File: src/rtl/fusion_pipe_pkg.sv
// ---------------------------------------------------------------------------
// fusion_pipe_pkg
//  Shared constants and types for the decode/issue pipeline slice.
//  - NUM_REGS / REG_AW : architectural register file geometry
//  - CNT_W             : width of the post-branch flush counter (holds 1..7)
//  - issue_state_e     : issue controller FSM encoding
//  - reg_onehot()      : register address to one-hot vector, r0 always masked
// ---------------------------------------------------------------------------
package fusion_pipe_pkg;

    localparam int NUM_REGS = 32;
    localparam int REG_AW   = 5;
    localparam int CNT_W    = 3;

    typedef enum logic [1:0] {
        ST_RUN   = 2'd0,
        ST_DRAIN = 2'd1,
        ST_FLUSH = 2'd2
    } issue_state_e;

    // r0 is hard-wired, so it never appears in a set or clear vector.
    function automatic logic [NUM_REGS-1:0] reg_onehot(input logic en,
                                                       input logic [REG_AW-1:0] addr);
        logic [NUM_REGS-1:0] vec;
        vec = '0;
        if (en && (addr != '0)) begin
            vec[addr] = 1'b1;
        end
        return vec;
    endfunction

endpackage

File: src/rtl/decode_issue_ctrl_32_scoreboard.sv
// ---------------------------------------------------------------------------
// reg_scoreboard
//  Pending-write scoreboard: one bit per architectural register, set when an
//  instruction writing that register issues, cleared when its writeback
//  retires. Three combinational read ports see the writeback-bypassed view
//  when WB_BYPASS=1.
// Ports
//  clk_in, reset_in          clock, async active-low reset
//  set_valid, set_rd         issuing instruction's destination
//  wb_valid, wb_rd           retiring writeback destination
//  rd_a, rd_b, rd_c          read port addresses
//  hit_a, hit_b, hit_c       register pending (effective view)
//  pending                   raw scoreboard vector
//  pending_post_wb           scoreboard with this cycle's writeback removed
// ---------------------------------------------------------------------------
module reg_scoreboard
    import fusion_pipe_pkg::*;
#(
    parameter bit WB_BYPASS = 1'b1
) (
    input  logic                clk_in,
    input  logic                reset_in,
    input  logic                set_valid,
    input  logic [REG_AW-1:0]   set_rd,
    input  logic                wb_valid,
    input  logic [REG_AW-1:0]   wb_rd,
    input  logic [REG_AW-1:0]   rd_a,
    input  logic [REG_AW-1:0]   rd_b,
    input  logic [REG_AW-1:0]   rd_c,
    output logic                hit_a,
    output logic                hit_b,
    output logic                hit_c,
    output logic [NUM_REGS-1:0] pending,
    output logic [NUM_REGS-1:0] pending_post_wb
);

    logic [NUM_REGS-1:0] wb_clr;
    logic [NUM_REGS-1:0] set_vec;
    logic [NUM_REGS-1:0] pend_eff;

    assign wb_clr          = reg_onehot(wb_valid, wb_rd);
    assign set_vec         = reg_onehot(set_valid, set_rd);
    assign pending_post_wb = pending & ~wb_clr;
    assign pend_eff        = WB_BYPASS ? pending_post_wb : pending;

    // Bit 0 is never set, so r0 reads always return 0.
    assign hit_a = pend_eff[rd_a];
    assign hit_b = pend_eff[rd_b];
    assign hit_c = pend_eff[rd_c];

    // Clear is applied first so a same-register issue in the wb cycle
    // leaves the bit set for the newer writer.
    // NOTE: state registers use non-blocking (<=) so every flop samples
    // pre-edge values; the async reset sits in the sensitivity list.
    always_ff @(posedge clk_in or negedge reset_in) begin
        if (!reset_in) begin
            pending <= '0;
        end else begin
            pending <= pending_post_wb | set_vec;
        end
    end

endmodule

File: src/rtl/decode_issue_ctrl_32.sv
// ---------------------------------------------------------------------------
// decode_issue_ctrl_32
//  Issue/hazard controller between decode_32 and execute. Stalls decode on
//  RAW/WAW hazards against the register scoreboard, drains outstanding
//  writes before memsync/syscall, and suppresses issue for FLUSH_CYCLES
//  after a taken PC change.
// Ports
//  clk_in, reset_in        clock, async active-low reset
//  dec_*_in                decoded instruction (valid, sources, dest, sync kinds)
//  wb_valid_in, wb_rd_in   writeback retiring a register write
//  pc_taken_in             execute resolved a taken branch/jump
//  stall_out               hold the instruction in decode (combinational)
//  issue_valid_out         instruction accepted into execute (combinational)
//  flush_out               registered one-cycle squash pulse
//  drain_busy_out          FSM is in DRAIN
//  pending_out             scoreboard vector
// ---------------------------------------------------------------------------
module decode_issue_ctrl_32
    import fusion_pipe_pkg::*;
#(
    parameter int unsigned FLUSH_CYCLES = 2,
    parameter bit          WB_BYPASS    = 1'b1
) (
    input  logic                clk_in,
    input  logic                reset_in,
    input  logic                dec_valid_in,
    input  logic [REG_AW-1:0]   dec_rsa_in,
    input  logic [REG_AW-1:0]   dec_rsb_in,
    input  logic [REG_AW-1:0]   dec_rd_in,
    input  logic                dec_memsync_in,
    input  logic                dec_syscall_in,
    input  logic                wb_valid_in,
    input  logic [REG_AW-1:0]   wb_rd_in,
    input  logic                pc_taken_in,
    output logic                stall_out,
    output logic                issue_valid_out,
    output logic                flush_out,
    output logic                drain_busy_out,
    output logic [NUM_REGS-1:0] pending_out
);

    localparam logic [CNT_W-1:0] FLUSH_LOAD = CNT_W'(FLUSH_CYCLES);

    issue_state_e        state, state_next;
    logic [CNT_W-1:0]    flush_cnt, flush_cnt_next;
    logic                stall_raw, issue_raw;
    logic                hit_a, hit_b, hit_c;
    logic                hazard, sync_insn, run_pending;
    logic [NUM_REGS-1:0] pending_post_wb;

    reg_scoreboard #(
        .WB_BYPASS (WB_BYPASS)
    ) u_scoreboard (
        .clk_in          (clk_in),
        .reset_in        (reset_in),
        .set_valid       (issue_valid_out),
        .set_rd          (dec_rd_in),
        .wb_valid        (wb_valid_in),
        .wb_rd           (wb_rd_in),
        .rd_a            (dec_rsa_in),
        .rd_b            (dec_rsb_in),
        .rd_c            (dec_rd_in),
        .hit_a           (hit_a),
        .hit_b           (hit_b),
        .hit_c           (hit_c),
        .pending         (pending_out),
        .pending_post_wb (pending_post_wb)
    );

    // Checking rd as well as the sources catches WAW.
    assign hazard    = dec_valid_in & (hit_a | hit_b | hit_c);
    assign sync_insn = dec_valid_in & (dec_memsync_in | dec_syscall_in);
    // Entering DRAIN uses the same wb-bypassed view as the hazard check, so
    // a sync instruction whose last outstanding write retires now just issues.
    assign run_pending = WB_BYPASS ? (|pending_post_wb) : (|pending_out);

    // NOTE: every always_comb output gets a default before the case so no
    // path leaves it unassigned, which would infer a latch.
    always_comb begin
        state_next     = state;
        flush_cnt_next = flush_cnt;
        stall_raw      = 1'b0;
        issue_raw      = 1'b0;
        case (state)
            ST_RUN: begin
                if (pc_taken_in) begin
                    state_next     = ST_FLUSH;
                    flush_cnt_next = FLUSH_LOAD;
                end else if (sync_insn && run_pending) begin
                    state_next = ST_DRAIN;
                    stall_raw  = 1'b1;
                end else if (hazard) begin
                    stall_raw = 1'b1;
                end else begin
                    issue_raw = dec_valid_in;
                end
            end
            ST_DRAIN: begin
                stall_raw = 1'b1;
                if (pc_taken_in) begin
                    state_next     = ST_FLUSH;
                    flush_cnt_next = FLUSH_LOAD;
                end else if (pending_post_wb == '0) begin
                    state_next = ST_RUN;
                end
            end
            ST_FLUSH: begin
                // Decode refills while flushing, so no stall here.
                if (pc_taken_in) begin
                    flush_cnt_next = FLUSH_LOAD;
                end else if (flush_cnt <= CNT_W'(1)) begin
                    state_next     = ST_RUN;
                    flush_cnt_next = '0;
                end else begin
                    flush_cnt_next = flush_cnt - CNT_W'(1);
                end
            end
            default: begin
                state_next     = ST_RUN;
                flush_cnt_next = '0;
            end
        endcase
    end

    // Combinational outputs are forced low while reset is held.
    assign stall_out       = reset_in & stall_raw;
    assign issue_valid_out = reset_in & issue_raw;
    assign drain_busy_out  = (state == ST_DRAIN);

    always_ff @(posedge clk_in or negedge reset_in) begin
        if (!reset_in) begin
            state     <= ST_RUN;
            flush_cnt <= '0;
            flush_out <= 1'b0;
        end else begin
            state     <= state_next;
            flush_cnt <= flush_cnt_next;
            flush_out <= pc_taken_in;
        end
    end

endmodule

File: config.mk
export PLATFORM = ihp-sg13g2
export DESIGN_NAME = decode_issue_ctrl_32
export DESIGN_NICKNAME = d
export VERILOG_FILES = /design/src/rtl/fusion_pipe_pkg.sv /design/src/rtl/decode_issue_ctrl_32_scoreboard.sv /design/src/rtl/decode_issue_ctrl_32.sv
export SDC_FILE = /design/constraint.sdc
export NUM_CORES = 1
export LEC_CHECK = 0
export BUFFER_PORTS_ARGS = -buffer_cell sg13g2_buf_2
export CORE_MARGIN = 20
export CORE_UTILIZATION = 56
export CTS_CLUSTER_SIZE = 8
export DETAILED_ROUTE_END_ITERATION = 6
export PLACE_DENSITY = 0.78
export SLEW_MARGIN = 20
export SYNTH_ARGS = -nofsm -noshare
export SYNTH_HDL_FRONTEND = slang
export SYNTH_SLANG_ARGS = --single-unit
File: constraint.sdc
create_clock -name clk_in -period 2.1 [get_ports clk_in]
set_input_delay 0.105 -clock clk_in [delete_from_list [all_inputs] [get_ports clk_in]]
set_output_delay 0.105 -clock clk_in [all_outputs]
set_load 0.02 [all_outputs]
==> results.ini, run 1 <==
[status]
status=complete, no violations

[power_and_ir_drop]
finalPower_mw=1.73
p_leak_nw=306
power-per-cell-area_nw_per_um2=244
ir_drop_uv=1670

[setup_path]
reg2reg_to=u_scoreboard.pending[14]
worstSetupPathType=in -> out
crit_arrival_ns=1.88
crit_path_cell_trace=buf_2, and2_1, buf_1, nand4_1, a221oi_1, nand4_1, nor4_2, a21o_2, buf_1, and4_1, buf_2
reg2regPathDepth=11
worstPathRequired_ns=2.00
startpoint=wb_rd_in[0]
crit_slowest_cell=nand4_1
crit_end=issue_valid_out
crit_fanout=8
slowest_delay_ns=0.20
critPathLaunchType=input pin
r2r_start=u_scoreboard.pending[4]
end_kind=output port
r2r_setup_slack_ns=0.30

[sta]
slew_viol_final=0
setup_tns_ns=0
grt_setup_unrepaired=false
fin_skew_ns=0.00636
setup_viol=0
fmax_mhz=503
drv_fanout=0
timing.slew.headroom_pct=85.9
finalHoldViolations=0
period_needed_ns=1.99
hold_ws_ns=0.0874
period_share_pct=94.6
max_slew.worst_pin.slew_ns=0.353

[detailed_routing]
routed_wl_mm=18.1
post_drt_wl_per_cell_um=29.7
dr.first_iter.drc_count=418
viasPerCell=7.32
drt_pass1_iterations=5
drc=0
num_vias=4467
ant_nets=0

[logic_synthesis]
muxShareOfSynthArea_pct=0.829
synth_flop_cell=dfrbpq_1
synth_compound_area_share_pct=16.3
yosysUniqueCellTypes=35
syn_area_um2=6780
synth-simple-area-share_pct=40.2
syn_nets=553
synth_cells=526
ys_warn_count=1
yosys.area.top_type=dfrbpq_1
synth_area_per_cell_um2=12.9
synth_comb_area_leader=simple AND/OR/NAND/NOR gates
yosysSeqAreaShare_pct=26.7
synth_top_area_share_pct=26.7
synth_xor_area_share_pct=0.428
synth.top_cells.by_area=dfrbpq_1 (27%), nand3_1 (9.4%), nand4_1 (5.9%)
yosys_register_bits=37

[floorplanning]
start_util_pct=58.6
rows=28
io_pins=63
taps=0
die_h_um=150
fp.dieArea_um2=22500
core_area_um2=11600
die_w_um=150

[cells_and_area]
drive_gt1_share_pct=15.2
antenna-diode-count=0
regArea_um2=1810
final_area_um2=7100
nets=636
multi_input_area_um2=3920
fill_cells=675
area_growth_pct=4.63

[cts]
cts_tree=done
cts_num_sinks=37
clk_latency_ns=0.22
cts_root_buf=buf_4
htree_levels=3
numCtsBuffers=9
clockBufferDepth=2
clkSlewWorstSetupHoldPaths_ns=0.04

[placed_design]
place_area_um2=6930
port_buffers=61
dp_hpwl_mm=14.6
globalplace.congestion=0.527

[hold_path]
hold_path_class=in -> async

[grt]
grt_max_degree=9
antenna_found_initial=0
track_usage_pct=10.8
grt_pass1_vias=4195
grt_overflow=0
grt_pass1_wl_mm=27.3

[run]
maxCapViolCount=0

[cell usage in the layout (no fill, tap or decap), types with 10 or more instances in the layout]
cell type / n
buf_1: 57
nor3_1: 14
nand3_1: 70
a22oi_1: 23
nor2b_1: 14
o21ai_1: 43
and2_1: 19
dfrbpq_1: 36
inv_1: 26
nand2b_1: 20
nor4_1: 10
buf_4: 10
nand2_1: 43
a21oi_1: 36
nor2_1: 37
nand4_1: 37
buf_2: 65
[Yosys cell counts, types with 3 or more instances]
library cell,number
nand4_1,37
nor2b_1,14
a221oi_1,7
buf_1,19
nand2b_1,20
a22oi_1,23
nor3_1,14
dfrbpq_1,37
nand3b_1,6
or2_1,3
and2_1,19
nor2_1,37
and3_1,4
buf_2,6
nand3_1,70
nor2_2,5
nor2b_2,4
buf_8,13
inv_1,23
and4_1,4
buf_16,6
o21ai_1,43
a21oi_1,36
nand2_1,43
buf_4,10
nor4_1,10
[stage by stage]
step	utilization (%)	instances	setup WS [ns]
after floorplan	-	526	0.524
after global placement	59.8	596	0.127
after detailed placement	59.8	596	0.0665
after CTS	61.2	609	0.0960
after global routing	61.3	610	0.00787
final	61.3	610	0.112
[worst max-delay path, delay by kind of cell]
| kind | cells | cell delay, ns |
|---|---|---|
| AO/OA/AOI/OAI | 2 | 0.36 |
| AND/OR/NAND/NOR | 5 | 0.88 |
| buffers and inverters | 4 | 0.53 |
[logic make-up after synthesis]
group           after synthesis
compound gates              112
xor+xnor                      2
buf+inv                      77
flops                        37
mux                           2
other cells                   1
simple gates                295
[metal layers]
metal	up-vias	GRT usage [%]	part of all wire, %	routed length, µm
Metal4	13	1.48	10	1870
Metal2	2061	26.3	45	8080
Metal3	324	16.8	45	8070
Metal5	-	0	0.58	105
Metal1	2069	-	-	-
[power by group]
part / internal, mW / switching, mW
Sequential: 1.00 / 0.0271
Clock: 0.161 / 0.168
Combinational: 0.135 / 0.242
Total: 1.30 / 0.437
[worst min path at each step]
stage / start / to / slack, ns / cells past startpoint
4_1_cts: reset_in / state[1] / 0.08 / 1
2_1_floorplan: pc_taken_in / flush_out / 0.14 / 0
5_1_grt: reset_in / state[1] / 0.07 / 1
3_3_place_gp: pc_taken_in / flush_out / 0.24 / 1
3_5_place_dp: pc_taken_in / flush_out / 0.24 / 1
6_report: reset_in / state[1] / 0.09 / 1
[cell type report]
| type | instances | share of cell area [%] |
|---|---|---|
| clock buffer | 9 | 1.84 |
| clock inverter | 3 | 0.230 |
| timing repair buffer | 126 | 15.2 |
| sequential | 37 | 25.6 |
| tie | 1 | 0.102 |
| multi-input combinational | 411 | 55.3 |
| inverter | 23 | 1.76 |
[flip-flops by register name, summed over array words and instances (netlist names)]
register	count
flush_cnt	3
flush_out	1
state	2
u_scoreboard.pending	31
[what timing repair did]
action,CTS,global route
endpoints found under the setup margin,0,1
gates resized for setup,0,1
hold endpoints to repair,1,0
setup buffers,0,1
hold buffers,1,0
No activity file was read; power rests on OpenSTA's default activity.
==> run 2: changes to the inputs <==
PLACE_DENSITY = 0.79   (was 0.78)
SYNTH_HIERARCHICAL = 1   (was not set)
==> run 2 against run 1 <==
Net effect: cell count up 7.0%; routed wire length decreased by 3.2%; sequential power about the same; global-route usage increased by 0.29 points; combinational power decreased by 9.5%; synthesized area shrank 8.6%; flip-flop and latch count did not move; die area shrank 6.3%; setup slack worse by 0.067 ns.
==> results.ini, run 2 <==
[status]
status=complete, no violations

[grt]
track_usage_pct=11.1  ; +0.29 points
grt_max_degree=9  ; unchanged
grt_overflow=0  ; unchanged
grt_pass1_vias=4008  ; -4.5%
grt_pass1_wl_mm=26.6  ; -2.6%
antenna_found_initial=0  ; unchanged

[logic_synthesis]
ys_warn_count=4  ; +3
yosysUniqueCellTypes=37  ; +5.7%
synth_flop_cell=dfrbpq_1
yosysSeqAreaShare_pct=29.2  ; +2.5 points
synth_top_area_share_pct=29.2  ; +2.5 points
syn_area_um2=6200  ; -8.6%
synth.top_cells.by_area=dfrbpq_1 (29%), nand3_1 (7.8%), o21ai_1 (7.2%)
synthTopCellsByCount=nand3_1 (53), o21ai_1 (49), dfrbpq_1 (37), nor2_1 (35), inv_1 (33)
yosys_register_bits=37  ; unchanged
synth_area_per_cell_um2=12.8  ; -0.86%
synth_cells=485  ; -7.8%
yosys.area.top_type=dfrbpq_1
yosysMostFrequentCell=nand3_1

[setup_path]
worstSetupPathType=in -> reg
reg2reg_to=u_scoreboard/pending[7]
end_kind=register
r2r_start=u_scoreboard/pending[11]
crit_arrival_ns=2.16  ; +0.28 ns
reg2regPathDepth=13  ; +2
worstPathRequired_ns=2.21  ; +0.21 ns
r2r_setup_slack_ns=0.25  ; -0.05 ns
crit_fanout=6  ; -2
critPathLaunchType=input pin

[cells_and_area]
antenna-diode-count=0  ; unchanged
regMostFlops=u_scoreboard/pending
final_cell_mix=buf_1 (112), buf_2 (75), nand3_1 (53)
reg_top3=u_scoreboard/pending x31, flush_cnt x3, state x2
drive_gt1_share_pct=17.5  ; +2.2 points
area_growth_pct=22.3
layout_commonest_cell=buf_1
largest_reg_flops=31  ; unchanged
nets=679  ; +6.8%
fin_util_pct=71.0  ; +9.7 points

[detailed_routing]
dr.first_iter.drc_count=469  ; +12%
post_drt_wl_per_cell_um=26.9  ; -9.6%
ant_nets=0  ; unchanged
drt_pass1_iterations=4  ; -1
num_vias=4320  ; -3.3%
routed_wl_mm=17.5  ; -3.2%
drc=0  ; unchanged
viasPerCell=6.62  ; -9.7%

[sta]
period_needed_ns=2.05  ; +0.0672 ns
slew_viol_final=0  ; unchanged
max_slew.worst_pin.slew_ns=0.290  ; -0.0625 ns
period_share_pct=97.8  ; +3.2 points
finalHoldViolations=0  ; unchanged
grt_setup_unrepaired=true
timing.slew.headroom_pct=88.4  ; +2.5 points
setup_viol=0  ; unchanged
fin_skew_ns=0.00608  ; -0.000275 ns
fmax_mhz=487  ; -3.3%
drv_fanout=0  ; unchanged

[cts]
htree_levels=3  ; unchanged
cts_root_buf=buf_4
clkSlewWorstSetupHoldPaths_ns=0.04  ; about the same
clk_latency_ns=0.22  ; about the same
numCtsBuffers=9  ; unchanged
ctsHoldBuffers=0  ; -1
clockBufferDepth=2  ; unchanged
cts_tree=done
cts_num_sinks=37  ; unchanged

[power_and_ir_drop]
p_comb_share_pct=20.4  ; -1.3 points
switching_share_pct=22.6  ; -2.6 points
finalPower_mw=1.67  ; -3.8%
seqPwrFrac_pct=60.4  ; +1.2 points
ir_drop_uv=3230  ; +94%
p_sw_uw=377  ; -14%
power-per-cell-area_nw_per_um2=220  ; -10%
p_leak_nw=231  ; -25%
intPower_mw=1.29  ; -0.44%
p_clk_share_pct=19.2  ; +0.2 points

[run]
maxCapViolCount=0  ; unchanged

[hold_path]
min_from=pc_taken_in
min_to=flush_out
hold_path_class=in -> reg
whs_path_depth=1

[placed_design]
port_buffers=61  ; unchanged
dp_hpwl_mm=14.8  ; +1.0%
globalplace.congestion=0.573  ; +8.6%

[floorplanning]
start_util_pct=58.1  ; -0.50 points
fp.dieArea_um2=21100  ; -6.3%
die_w_um=145  ; -3.2%
taps=0  ; unchanged
core_area_um2=10700  ; -7.8%
rows=27  ; -3.6%
die_h_um=145  ; -3.2%
io_pins=63  ; unchanged

run 2: cell count changes in the layout (fill, tap and decap cells not counted), moves of 7 or more:
cell / change
buf_1: +55
nand3_1: -17
nor2b_1: +7
a22oi_1: -15
buf_2: +10
nand2_1: -16
and2_1: +11
nand4_1: -14
mux2_1: +13
or2_1: +15
a21oi_1: -17
nand2b_1: -12
inv_1: +10
run 2: worst max-delay path, cell delays in order:
cell	delay [ns]
buf_2	0.06
buf_2	0.10
buf_1	0.10
nand2b_1	0.12
o21ai_1	0.28
buf_1	0.15
inv_1	0.05
nor4_2	0.13
nand4_1	0.23
o21ai_1	0.15
nor2b_2	0.16
buf_4	0.13
nand4_1	0.11
buf_2	0.12
nor2_1	0.09
or2_1	0.09
run 2: area by class of cell:
class                   instances  area [µm²]
clock buffers                   9         131
clock inverters                 3        16.3
fillers                       551        3100
inverters                      35         194
multi-input cells             371        3750
flip-flops and latches         37        1810
tie cells                       2        14.5
repair buffers                196        1660
run 2: logic make-up (layout without fill, tap and decap cells):
group	after synthesis	after routing	synth area share, %
simple gates	260	260	39.4
flops	37	37	29.2
buf+inv	76	243	10.5
xor+xnor	4	4	0.936
other cells	1	2	0.117
mux	16	16	5.03
compound gates	91	91	14.8
run 2: power groups by stage:
stage	Combinational (mW)	Clock (mW)	Sequential, mW
final	0.341	0.320	1.01
after global routing	0.368	0.349	1.01
after CTS	0.331	0.324	1.01
after detailed placement	0.328	0	1.02
after global placement	0.319	0	1.02
after floorplan	0.198	0	1.02
run 2: how the worst max path moves through the flow:
stage / start / to / slack (ns)
after CTS: wb_valid_in / u_scoreboard/pending[7] / 0.06
final: wb_rd_in[1] / u_scoreboard/pending[7] / 0.05
after detailed placement: wb_valid_in / u_scoreboard/pending[11] / -0.23
after global placement: wb_valid_in / u_scoreboard/pending[11] / -0.18
after floorplan: wb_rd_in[3] / u_scoreboard/pending[11] / 0.06
after global routing: wb_rd_in[1] / u_scoreboard/pending[7] / -0.05
run 2: stage by stage:
stage               area [µm²]  std cells  setup TNS, ns  hold WS, ns  setup WS [ns]
finish                    7580        653              0       0.0201         0.0452
global route              7580        653         -0.190     0.000142        -0.0478
CTS                       7540        651              0       0.0108         0.0555
detailed placement        7380        639          -5.47        0.245         -0.230
global placement          7380        639          -3.88        0.244         -0.184
floorplan                 6210        486              0        0.137         0.0611
run 2: routing by layer:
layer   global-route usage (%)  vias up  wire, µm
Metal5                       0        -        15
Metal3                    17.4      297      7840
Metal2                    27.4     1963      8140
Metal1                       -     2056         -
Metal4                   0.940        4      1550
run 2: repair_timing:
| item | in CTS | in global routing |
|---|---|---|
| endpoints found under the hold margin | 0 | 0 |
| setup buffers | 0 | 2 |
| resized for setup | 1 | 7 |
| cloned | 0 | 0 |
| endpoints found under the setup margin | 7 | 32 |
| pin swaps | 0 | 7 |
==> run 3: changes to the inputs <==
==> constraint.sdc (replaced) <==
create_clock -name clk_in -period 2.1 [get_ports clk_in]
set_input_delay 0.105 -clock clk_in [delete_from_list [all_inputs] [get_ports clk_in]]
set_output_delay 0.105 -clock clk_in [all_outputs]
set_load 0.1 [all_outputs]
==> run 3 against run 2 <==
Net effect: combinational power increased by 18%; setup slack improved by 0.00062 ns; critical path depth increased by 2; maximum frequency about the same; first-iteration DRC count decreased by 8.1%; clock power increased by 6.6%.
==> results.ini, run 3 (synthesis gave the netlist of run 2 again) <==
[status]
status=complete, no violations

[hold_path]
hold_path_class=in -> reg
whs_path_depth=1  ; unchanged
min_from=pc_taken_in
min_to=flush_out

[cts]
cts_root_buf=buf_4
clockBufferDepth=2  ; unchanged
clkSlewWorstSetupHoldPaths_ns=0.04  ; about the same
numCtsBuffers=9  ; unchanged
cts_num_sinks=37  ; unchanged
clk_latency_ns=0.23  ; about the same
cts_tree=done
ctsHoldBuffers=0  ; unchanged
htree_levels=3  ; unchanged

[sta]
period_share_pct=97.8  ; about the same
period_needed_ns=2.05  ; -0.000615 ns
drv_fanout=0  ; unchanged
finalHoldViolations=0  ; unchanged
timing.slew.headroom_pct=88.8  ; +0.37 points
fin_skew_ns=0.00669  ; +0.000602 ns
setup_viol=0  ; unchanged
fmax_mhz=487  ; about the same
hold_ws_ns=0.0247  ; +0.00461 ns
slew_viol_final=0  ; unchanged
max_slew.worst_pin.slew_ns=0.281  ; -0.00921 ns

[floorplanning]
start_util_pct=58.1  ; unchanged
die_w_um=145  ; unchanged
taps=0  ; unchanged
die_h_um=145  ; unchanged
io_pins=63  ; unchanged
fp.dieArea_um2=21100  ; unchanged
rows=27  ; unchanged
core_area_um2=10700  ; unchanged

[grt]
grt_pass1_vias=4024  ; +0.40%
antenna_found_initial=0  ; unchanged
grt_overflow=0  ; unchanged
grt_max_degree=9  ; unchanged
grt_pass1_wl_mm=26.4  ; -0.54%
track_usage_pct=10.9  ; -0.18 points

[detailed_routing]
num_vias=4284  ; -0.83%
wl_metal3_mm=7.70  ; -1.8%
maxUsedRoutingLayer=Metal5
viasPerCell=6.77  ; +2.3%
drt-metal2-wl_mm=7.96  ; -2.2%
post_drt_wl_per_cell_um=27.5  ; +2.5%
dr.first_iter.drc_count=431  ; -8.1%
ant_nets=0  ; unchanged
routed_wl_mm=17.4  ; -0.68%
wl_metal4_mm=1.63  ; +5.7%
drc=0  ; unchanged
drt_pass1_iterations=5  ; +1

[setup_path]
critPathLaunchType=input pin
end_kind=register
r2r_setup_slack_ns=0.19  ; -0.06 ns
r2r_start=u_scoreboard/pending[8]
crit_arrival_ns=2.17  ; about the same
worstPathRequired_ns=2.22  ; about the same
worstSetupPathType=in -> reg
reg2regPathDepth=14  ; +1
crit_fanout=5  ; -1
reg2reg_to=u_scoreboard/pending[2]

[cells_and_area]
antenna-diode-count=0  ; unchanged
layout_commonest_cell=buf_1
fin_cells=633  ; -3.1%
drive_gt1_share_pct=20.2  ; +2.8 points
fin_util_pct=70.8  ; -0.24 points
reg_top3=u_scoreboard/pending x31, flush_cnt x3, state x2
area_growth_pct=21.9
final_cell_mix=buf_1 (91), buf_2 (72), nand3_1 (53)
regMostFlops=u_scoreboard/pending
largest_reg_flops=31  ; unchanged
nets=656  ; -3.4%

[power_and_ir_drop]
power-per-cell-area_nw_per_um2=232  ; +5.4%
p_leak_nw=239  ; +3.8%
ir_drop_uv=2870  ; -11%

[placed_design]
dp_hpwl_mm=14.4  ; -2.6%
dp_cells=605  ; -5.3%
port_buffers=61  ; unchanged
globalplace.congestion=0.572  ; about the same

[run]
maxCapViolCount=0  ; unchanged

## run 3: cell types whose count changed in the layout (fill, tap and decap cells not counted), moves of 3 or more
| cell | previous run | this run |
|---|---|---|
| and2_2 | 0 | 3 |
| buf_2 | 75 | 72 |
| buf_1 | 112 | 91 |
| and2_1 | 30 | 27 |
| dfrbpq_2 | 1 | 7 |
| dfrbpq_1 | 36 | 30 |
## run 3: per-layer routing
layer / vias to the layer above / global-route usage, %
Metal1: 2005 / -
Metal2: 1980 / 27.0
Metal3: 284 / 17.1
Metal4: 15 / 0.809
Metal5: - / 0.0671
## run 3: metrics by stage
step           worst slack, ns  TNS (ns)  power, mW  cell area (µm²)
3_5_place_dp            -0.239     -4.65       1.40             7220
6_report                0.0458         0       1.75             7560
2_1_floorplan           -0.144     -1.58       1.28             6230
3_3_place_gp           -0.0722    -0.836       1.39             7220
4_1_cts                 0.0235         0       1.73             7400
5_1_grt                -0.0480    -0.268       1.81             7560
## run 3: final cells by class
cell class,instances,area (µm²)
multi-input combinational,371,3770
fill,543,3120
sequential,37,1830
timing repair buffer,173,1580
inverter,35,198
clock buffer,12,152
clock inverter,3,16.3
tie,2,14.5
## run 3: timing repair
item                                    CTS  global route
endpoints found under the setup margin    2            28
setup buffers                             0            13
pin swaps                                 0            20
gates resized for setup                   1            16
## run 3: report_power, final
part	switching, mW	internal, mW	total, mW
clock	0.164	0.177	0.341
combinational	0.255	0.148	0.403
sequential	0.0194	0.988	1.01
total	0.439	1.31	1.75
## run 3: worst max-delay path, stage by stage
cell and delay [ns]:
buf_2 0.07, buf_1 0.09, nand4_1 0.11, buf_2 0.11, o21ai_1 0.22, inv_2 0.08
a221oi_1 0.20, or3_1 0.12, a221oi_1 0.09, nor3_2 0.15, nand4_1 0.18, nor2b_2 0.09
nor2b_2 0.18, buf_1 0.11, buf_1 0.07, nand2_1 0.06, nor2_1 0.06, or2_1 0.08
## run 3: worst max path at each step
stage	slack [ns]	start	cells past startpoint	endpoint
2_1_floorplan	-0.14	wb_rd_in[3]	16	u_scoreboard/pending[11]
3_3_place_gp	-0.07	wb_valid_in	17	u_scoreboard/pending[30]
3_5_place_dp	-0.24	wb_valid_in	17	u_scoreboard/pending[30]
4_1_cts	0.02	wb_valid_in	16	issue_valid_out
5_1_grt	-0.05	wb_rd_in[3]	15	u_scoreboard/pending[19]
6_report	0.05	wb_valid_in	18	u_scoreboard/pending[2]
